[config.mk]
export PLATFORM = asap7
export DESIGN_NAME = fwd_hazard_unit
export DESIGN_NICKNAME = d
export VERILOG_FILES = /design/src/rtl/fwd_hazard_unit.sv
export SDC_FILE = /design/constraint.sdc
export NUM_CORES = 1
export LEC_CHECK = 0
export ABC_CLOCK_PERIOD_IN_PS = 321
export BUFFER_PORTS_ARGS = -buffer_cell BUFx2_ASAP7_75t_R
export CORE_MARGIN = 0.75
export CORE_UTILIZATION = 30
export CORNER = BC
export CTS_CLUSTER_DIAMETER = 10
export DETAILED_ROUTE_END_ITERATION = 16
export HOLD_SLACK_MARGIN = 8.0
export PLACE_DENSITY_LB_ADDON = 0.25
export SLEW_MARGIN = 10
export SYNTH_ARGS = -nofsm -noshare
export SYNTH_HDL_FRONTEND = slang
export SYNTH_SLANG_ARGS = --single-unit
[constraint.sdc]
# times in ps, capacitances in fF
create_clock -name clk -period 321 [get_ports clk]
set_input_delay 32.1 -clock clk [delete_from_list [all_inputs] [get_ports clk]]
set_output_delay 32.1 -clock clk [all_outputs]
set_load 10 [all_outputs]
[src/rtl/fwd_hazard_unit.sv]
// Forwarding and load-use hazard unit: scoreboards in-flight destinations, stalls ID on
// load-use, and drives registered forward selects plus the EX operand muxes.
module fwd_hazard_unit #(
   parameter  int XLEN     = 32,
   parameter  int NREAD    = 2,
   parameter  int DEPTH    = 2,
   parameter  int LOAD_LAT = 1,
   localparam int SELW     = $clog2(DEPTH + 1)
) (
   input  logic                    clk,
   input  logic                    rst,
   input  logic                    id_valid,
   input  logic [NREAD*5-1:0]      id_rs,
   input  logic [NREAD-1:0]        id_rs_used,
   input  logic [4:0]              id_rd,
   input  logic                    id_we,
   input  logic                    id_is_load,
   input  logic                    flush,
   input  logic [NREAD*XLEN-1:0]   ex_rf_data,
   input  logic [DEPTH*XLEN-1:0]   fwd_data,
   output logic                    stall,
   output logic [NREAD*SELW-1:0]   ex_sel,
   output logic [NREAD*XLEN-1:0]   ex_op
);

   typedef struct packed {
      logic       valid;
      logic [4:0] rd;
      logic       we;
      logic       is_load;
   } sb_entry_t;

   sb_entry_t                 r_t [1:DEPTH];
   sb_entry_t                 w_t1_next;
   logic [NREAD*DEPTH-1:0]    w_match;
   logic [NREAD*SELW-1:0]     w_sel;
   logic [NREAD*SELW-1:0]     r_ex_sel;
   logic                      w_hazard;
   logic                      w_advance;

   genvar gi, gk;

   // Flat match vector: bit (port*DEPTH + stage-1).
   generate
      for (gi = 0; gi < NREAD; gi++) begin : g_port_match
         for (gk = 1; gk <= DEPTH; gk++) begin : g_stage_match
            assign w_match[gi*DEPTH + gk - 1] = r_t[gk].valid & r_t[gk].we
                                              & (r_t[gk].rd == id_rs[5*gi +: 5])
                                              & (id_rs[5*gi +: 5] != 5'd0)
                                              & id_rs_used[gi];
         end
      end
   endgenerate

   // Scanning from the far end lets the nearest producer overwrite the select last.
   always_comb begin
      w_sel    = '0;
      w_hazard = 1'b0;
      for (int p = 0; p < NREAD; p++) begin
         for (int k = DEPTH; k >= 1; k--) begin
            if (w_match[p*DEPTH + k - 1]) begin
               w_sel[p*SELW +: SELW] = SELW'(k);
               if (r_t[k].is_load && (k <= LOAD_LAT)) begin
                  w_hazard = 1'b1;
               end
            end
         end
      end
   end

   assign stall     = id_valid & w_hazard & ~flush & ~rst;
   assign w_advance = id_valid & ~w_hazard & ~flush;

   always_comb begin
      w_t1_next = '0;
      if (w_advance) begin
         w_t1_next.valid   = 1'b1;
         w_t1_next.rd      = id_rd;
         w_t1_next.we      = id_we;
         w_t1_next.is_load = id_is_load;
      end
   end

   always_ff @(posedge clk) begin
      if (rst) begin
         r_t[1]   <= '0;
         r_ex_sel <= '0;
      end else begin
         r_t[1]   <= w_t1_next;
         r_ex_sel <= w_advance ? w_sel : '0;
      end
   end

   generate
      for (gk = 2; gk <= DEPTH; gk++) begin : g_shift
         always_ff @(posedge clk) begin
            if (rst) begin
               r_t[gk] <= '0;
            end else begin
               r_t[gk] <= r_t[gk-1];
            end
         end
      end
   endgenerate

   assign ex_sel = r_ex_sel;

   // Out-of-range selects fall through to the register-file operand.
   generate
      for (gi = 0; gi < NREAD; gi++) begin : g_op_mux
         logic [XLEN-1:0] w_op;
         always_comb begin
            w_op = ex_rf_data[gi*XLEN +: XLEN];
            if (!rst) begin
               for (int k = 1; k <= DEPTH; k++) begin
                  if (r_ex_sel[gi*SELW +: SELW] == SELW'(k)) begin
                     w_op = fwd_data[(k-1)*XLEN +: XLEN];
                  end
               end
            end
         end
         assign ex_op[gi*XLEN +: XLEN] = w_op;
      end
   endgenerate

endmodule
==> flow_summary.ini, run 1 <==
[outcome]
run_status = completed

[timing]
hold_viol_final = 0
timing.fmax_mhz = 3220
whs_ps = 12.8
final.period_utilization = 0.966
worstMarginPinSlew_ps = 189
timing.setup.tns_ps = 0
final_max_slew_viol_count = 0
final.setup.worst_slack_ps = 10.8
grt_setup_unrepaired = false
period_needed_ps = 310
slew-limit-headroom = 0.410
clock-skew-final_ps = 2.14
final-setup-viol-count = 0

[synth]
syn-cell-area_sq_um = 53.2
yosysTopAreaCell = OA211x2
main_combinational_cell_family_by_area_after_synthesis = compound AO/OA/AOI/OAI gates
fraction_of_synthesized_cell_area_in_xor_and_xnor_cells = 0.0624
synth.top_cell.area_share = 0.280
synth-adder-area-share = 0
synthSimpleGateAreaFrac = 0.278
synth_compound_area_frac = 0.457
syn_area_per_cell_sq_um = 0.113
yosys_synthesis_warning_count = 1
seq_area_frac_synth = 0.104
syn_inst = 471
netlist_top_cells_area = OA211x2 28%, OR3x1 21%, OA22x2 18%
yosysUniqueCellTypes = 23
syn-num-nets = 622
ys_seq_elements = 19

[drt]
route.detailed.wl_per_inst_um = 2.49
drt-initial-drc-count = 213
vias = 6157
post-route-drc-count = 0
ant_nets = 0
drt_pass_1_iters = 4
detail_route.wirelength_mm = 1.87
viasPerCell = 8.20

[power_and_ir_drop]
power_switching_w = 0.000170
sw_frac_of_total = 0.391
vdd_ir_drop_max_mv = 2.30
power_frac_seq = 0.213
power-per-cell-area_nw_per_um2 = 6190
power.internal_w = 0.000264
power.leakage_nw = 45.3
combPwrFrac = 0.568
design_power_total_w = 0.000434
share_clk_of_total_power = 0.219

[placed_design]
place.gp.congestion = 0.585
dp.cells = 738
io_buffer_count = 219
place_ws_ps = 72.3
hpwl_mm = 1.34

[floorplan]
design.core.area_sq_um = 176
rows = 49
floorplan.initialDensity = 0.303
fp.dieArea_sq_um = 220
fp.dieH_um = 14.8
die-width_um = 14.8
num_io_pins = 220

[finish]
n_antenna_cell = 0
final_net_count = 805
post_route_cells_drive_above_1_share = 0.708
final-instance-count-excl-fill = 751
area_overhead_vs_synth_pct = 31.8

[grt]
grt_pass1_vias = 5743
first_pass_grt_wire_length_mm = 2.83
congestion_overflow_gr = 0
grt_max_degree = 65
grt_use_total = 0.0955

[cts]
clock_latency_ps = 39
number_of_buffers_on_the_longest_clock_path = 2
cts_resized = 0
clk_transition_reported_paths_ps = 18
htree_levels = 1
numCtsBuffers = 3
holdBufCountCts = 9
cts.repair_timing.setup_buffer_count = 0
clock-root-buffer = BUFx4
clock_sink_count = 19
clock_tree_from_tritoncts = done

[critical_path]
critPathKind = reg2out
regToRegSetupSlack_ps = 117
worstPathArrival_ps = 278
critPathLaunchType = register
timing.critical_path.fanout_max = 64
critical_path_required_ps = 289
critical_path.endpoint_type = output pin

[min_path]
holdCritPathClass = in2reg

[flow_run]
drv.max_cap_violation_count = 0
==> sequential cells by signal, summed over array words and instances (netlist names) <==
register / cells
r_t: 15
ex_sel: 4
==> worst max-delay path, cell delays in order, from the launching register on <==
cell,delay (ps)
DFFHQNx1,39
BUFx3,32
OR3x1,45
OA211x2,26
OA22x2,19
BUFx2,25
==> cell usage after synthesis <==
cell	number
OA211x2	128
OR3x1	128
OA22x2	64
BUFx2	62
DFFHQNx1	19
INVx1	11
XOR2x2	10
XNOR2x1	8
AND3x2	7
NOR2x1	7
AND3x1	6
OR5x1	4
AND4x1	2
AND5x1	2
NAND2x1	2
OR2x2	2
OR4x1	2
XNOR2x2	2
AND2x4	1
AO21x1	1
BUFx3	1
BUFx6f	1
NOR2x2	1
==> cells in the final DEF (no fill, tap or decap), types with 3 or more instances in the layout <==
master / n
AND3x1: 6
AND3x2: 7
BUFx2: 228
BUFx3: 10
BUFx4: 3
BUFx6f: 4
DFFHQNx1: 19
INVx1: 10
NOR2x1: 7
OA211x2: 128
OA22x2: 64
OR3x1: 128
OR5x1: 4
XNOR2x1: 8
XOR2x2: 10
==> cells by family (layout without fill, tap and decap cells) <==
kind of cell,Yosys count,in the layout
AND/OR/NAND/NOR,164,164
AO/OA/AOI/OAI,193,193
XOR/XNOR,20,20
flip-flops,19,19
buffers and inverters,75,257
==> final timing paths <==
check,startpoint,end,depth (start not counted)
setup reg to reg,r_t[1][6]$_SDFF_PP0_,r_t[1][0]$_SDFF_PP0_,5
setup / recovery,ex_sel[3]$_SDFF_PP0_,ex_op[41],5
hold / removal,id_rd[0],r_t[1][2]$_SDFF_PP0_,3
hold reg to reg,r_t[1][7]$_SDFF_PP0_,r_t[2][7]$_SDFF_PP0_,1
==> power by group through the flow <==
stage	sequential [W]	clock, W	combinational [W]
2_1_floorplan	0.0000958	0	0.000158
5_1_grt	0.0000927	0.0000972	0.000253
3_3_place_gp	0.0000959	0	0.000242
3_5_place_dp	0.0000960	0	0.000244
4_1_cts	0.0000927	0.0000956	0.000247
6_report	0.0000927	0.0000949	0.000247
==> through the flow <==
| step | cell area (sq um) | utilization |
|---|---|---|
| floorplan | 53.2 | - |
| global placement | 68.8 | 0.391 |
| detailed placement | 68.8 | 0.391 |
| CTS | 70.2 | 0.399 |
| global route | 70.2 | 0.399 |
| finish | 70.2 | 0.399 |
==> routing by layer <==
| layer | global-route usage | vias to the layer above | wire length, um |
|---|---|---|---|
| M1 | - | 2241 | - |
| M3 | 0.183 | 569 | 840 |
| M4 | 0.0285 | 106 | 221 |
| M6 | 0 | 0 | 0 |
| M2 | 0.228 | 3241 | 730 |
| M5 | 0.0246 | 0 | 76 |
| M7 | 0 | - | 0 |
==> final cells by class <==
cell class | instances | area (sq um)
Clock buffer | 4 | 0.744
Sequential cell | 19 | 5.54
Timing Repair Buffer | 242 | 18.1
Fill cell | 927 | 106
Multi-Input combinational cell | 377 | 42.5
Tap cell | 98 | 2.86
Inverter | 11 | 0.496
Note: power is estimated with default switching activity, not from simulation.
==> inputs of run 2 (changes only) <==
ABC_AREA = 1   (was default)
==> flow_summary.ini, run 2 <==
[critical_path]
path_cells = INVx1, NOR2x1, OAI21x1, BUFx3, AOI22x1, BUFx2
regToRegSetupSlack_ps = 143
cp_slowest_cell = OAI21x1
timing.critical_path.fanout_max = 12
r2r_cells = 7
regToRegEndpoint = ex_sel[3]$_SDFF_PP0_
critPathKind = reg2out
critPathMaxStageDelay_ps = 44
worstPathArrival_ps = 244
r2r-start = r_t[1][2]$_SDFF_PP0_
critical_path_required_ps = 289
critPathLaunchType = register
critical_path.endpoint_type = output pin

[cts]
htree_levels = 1
clock_latency_ps = 39
clock_sink_count = 19
clk_transition_reported_paths_ps = 17
clock_tree_from_tritoncts = done
cts_resized = 0
clock-root-buffer = BUFx4
numCtsBuffers = 3
number_of_buffers_on_the_longest_clock_path = 2

[drt]
detail_route.wirelength_mm = 1.32
drt-initial-drc-count = 57
drt_pass_1_iters = 4
route.detailed.wl_per_inst_um = 1.87
vias = 4266
post-route-drc-count = 0
viasPerCell = 6.03
ant_nets = 0

[floorplan]
rows = 43
fp.dieH_um = 13.4
die-width_um = 13.4
floorplan.initialDensity = 0.309
design.core.area_sq_um = 138
fp.dieArea_sq_um = 180
num_io_pins = 220

[finish]
n_antenna_cell = 0
mostFrequentLayoutCell = BUFx2
finish.instance_area_sq_um = 60.6
post-route-util = 0.439
post_route_cells_drive_above_1_share = 0.424
area_overhead_vs_synth_pct = 42.0
final.fill_count = 752
top_register = r_t
final_net_count = 773
number_of_flip_flops_under_the_largest_register_name = 15
most-common-layout-cells = 223 x BUFx2, 146 x INVx1, 64 x AO22x1, 64 x AOI22x1, 30 x NOR2x1

[synth]
syn_area_per_cell_sq_um = 0.104
synth_top_flop_cell = DFFHQNx1
syn-cell-area_sq_um = 42.7
ys_seq_elements = 19
synth.top_cell.area_share = 0.219
syn_inst = 411
syn-num-nets = 562
seq_area_frac_synth = 0.130
yosysMostFrequentCell = INVx1
ys_top_cells_by_count = 146 x INVx1, 64 x AO22x1, 64 x AOI22x1, 30 x NOR2x1
netlist_top_cells_area = AOI22x1 22%, AO22x1 20%, INVx1 15%
yosysUniqueCellTypes = 20
yosys_synthesis_warning_count = 1
synthArstFlopShare = 0
yosysTopAreaCell = AOI22x1

[grt]
grt_use_total = 0.0867
grt_pass1_vias = 4372
congestion_overflow_gr = 0
first_pass_grt_wire_length_mm = 2.04
grt_max_degree = 34

[timing]
timing.setup.tns_ps = 0
final-setup-viol-count = 0
worstMarginPinSlew_ps = 126
slew-limit-headroom = 0.605
whs_ps = 8.06
hold_viol_final = 0
final.period_utilization = 0.861
grt_setup_unrepaired = false
timing.fmax_mhz = 3620
period_needed_ps = 277
clock-skew-final_ps = 1.96
final_max_slew_viol_count = 0

[placed_design]
hpwl_mm = 1.08
cell_area_reported_after_detailed_placement_sq_um = 59.8
io_buffer_count = 219
place.gp.congestion = 0.559

[min_path]
whs_path_depth = 3
min_from = id_rd[0]
holdCritPathClass = in2reg
hold-path-endpoint = r_t[1][2]$_SDFF_PP0_

[outcome]
run_status = completed

[power_and_ir_drop]
vdd_ir_drop_max_mv = 1.95
power.leakage_nw = 32.0
power-per-cell-area_nw_per_um2 = 5840

[flow_run]
drv.max_cap_violation_count = 0
==> run 2: cell count changes after synthesis, moves of 8 or more <==
| cell | delta |
|---|---|
| INVx1 | +135 |
| OA211x2 | -128 |
| OR3x1 | -128 |
| AO22x1 | +64 |
| AOI22x1 | +64 |
| OA22x2 | -64 |
| BUFx2 | -43 |
| NOR2x1 | +23 |
| NAND2x1 | +14 |
| NOR3x1 | +13 |
| XNOR2x1 | -8 |
| XNOR2x2 | +8 |
==> run 2: worst max-delay path: cells and delay by family, from the launching register on <==
| family | cells | cell delay [ps] |
|---|---|---|
| compound gates | 2 | 59 |
| buf+inv | 3 | 82 |
| simple gates | 1 | 13 |
| flops | 1 | 41 |
==> run 2: worst max-delay path by stage <==
| stage | start | endpoint | slack [ps] | depth (start not counted) |
|---|---|---|---|---|
| floorplan | ex_sel[1]$_SDFF_PP0_ | ex_op[10] | 100 | 5 |
| global placement | rst | ex_sel[2]$_SDFF_PP0_ | 82 | 6 |
| detailed placement | rst | ex_sel[2]$_SDFF_PP0_ | 77 | 6 |
| CTS | ex_sel[1]$_SDFF_PP0_ | ex_op[6] | 45 | 6 |
| global route | ex_sel[1]$_SDFF_PP0_ | ex_op[5] | 34 | 6 |
| finish | ex_sel[1]$_SDFF_PP0_ | ex_op[6] | 44 | 6 |
==> run 2: what timing repair did <==
action                     4_1_cts  5_1_grt
setup endpoints to repair        0        0
hold buffers                     3        1
hold endpoints to repair         3        1
setup buffers                    0        0
==> run 2: cell families (layout without fill, tap and decap cells) <==
kind of cell	Yosys count	after routing	share of synthesized area
compound gates	131	131	0.424
flops	19	19	0.130
buf+inv	175	385	0.206
simple gates	66	66	0.165
xor+xnor	20	20	0.0752
==> run 2: cell type report <==
type | instances | area [sq um] | share of cell area
sequential | 19 | 5.54 | 0.0914
inverter | 147 | 6.46 | 0.107
timing repair buffer | 234 | 17.2 | 0.284
multi-input combinational | 217 | 28.3 | 0.468
clock buffer | 4 | 0.539 | 0.00890
tap | 86 | 2.51 | 0.0414
==> run 2: through the flow <==
stage,setup slack (ps),instances,total power (W)
5_1_grt,33.5,707,0.000364
6_report,44.5,707,0.000354
3_5_place_dp,77.2,699,0.000285
4_1_cts,45.3,706,0.000355
3_3_place_gp,81.9,699,0.000284
2_1_floorplan,99.9,411,0.000218
==> run 2: per-layer routing <==
| metal | vias to the layer above | wire, um | GRT usage | share of wire |
|---|---|---|---|---|
| M1 | 1752 | - | - | - |
| M2 | 2069 | 469 | 0.185 | 0.36 |
| M3 | 310 | 584 | 0.172 | 0.44 |
| M4 | 135 | 129 | 0.0227 | 0.098 |
| M5 | 0 | 138 | 0.0427 | 0.10 |
| M6 | 0 | 0 | 0 | 0 |
| M7 | - | 0 | 0 | 0 |
==> run 2: power breakdown <==
group          switching [W]  leakage [nW]  internal [W]
Sequential        0.00000185          3.12     0.0000909
Combinational       0.000114          28.4     0.0000758
Clock              0.0000284         0.457     0.0000434
Total               0.000144          32.0      0.000210
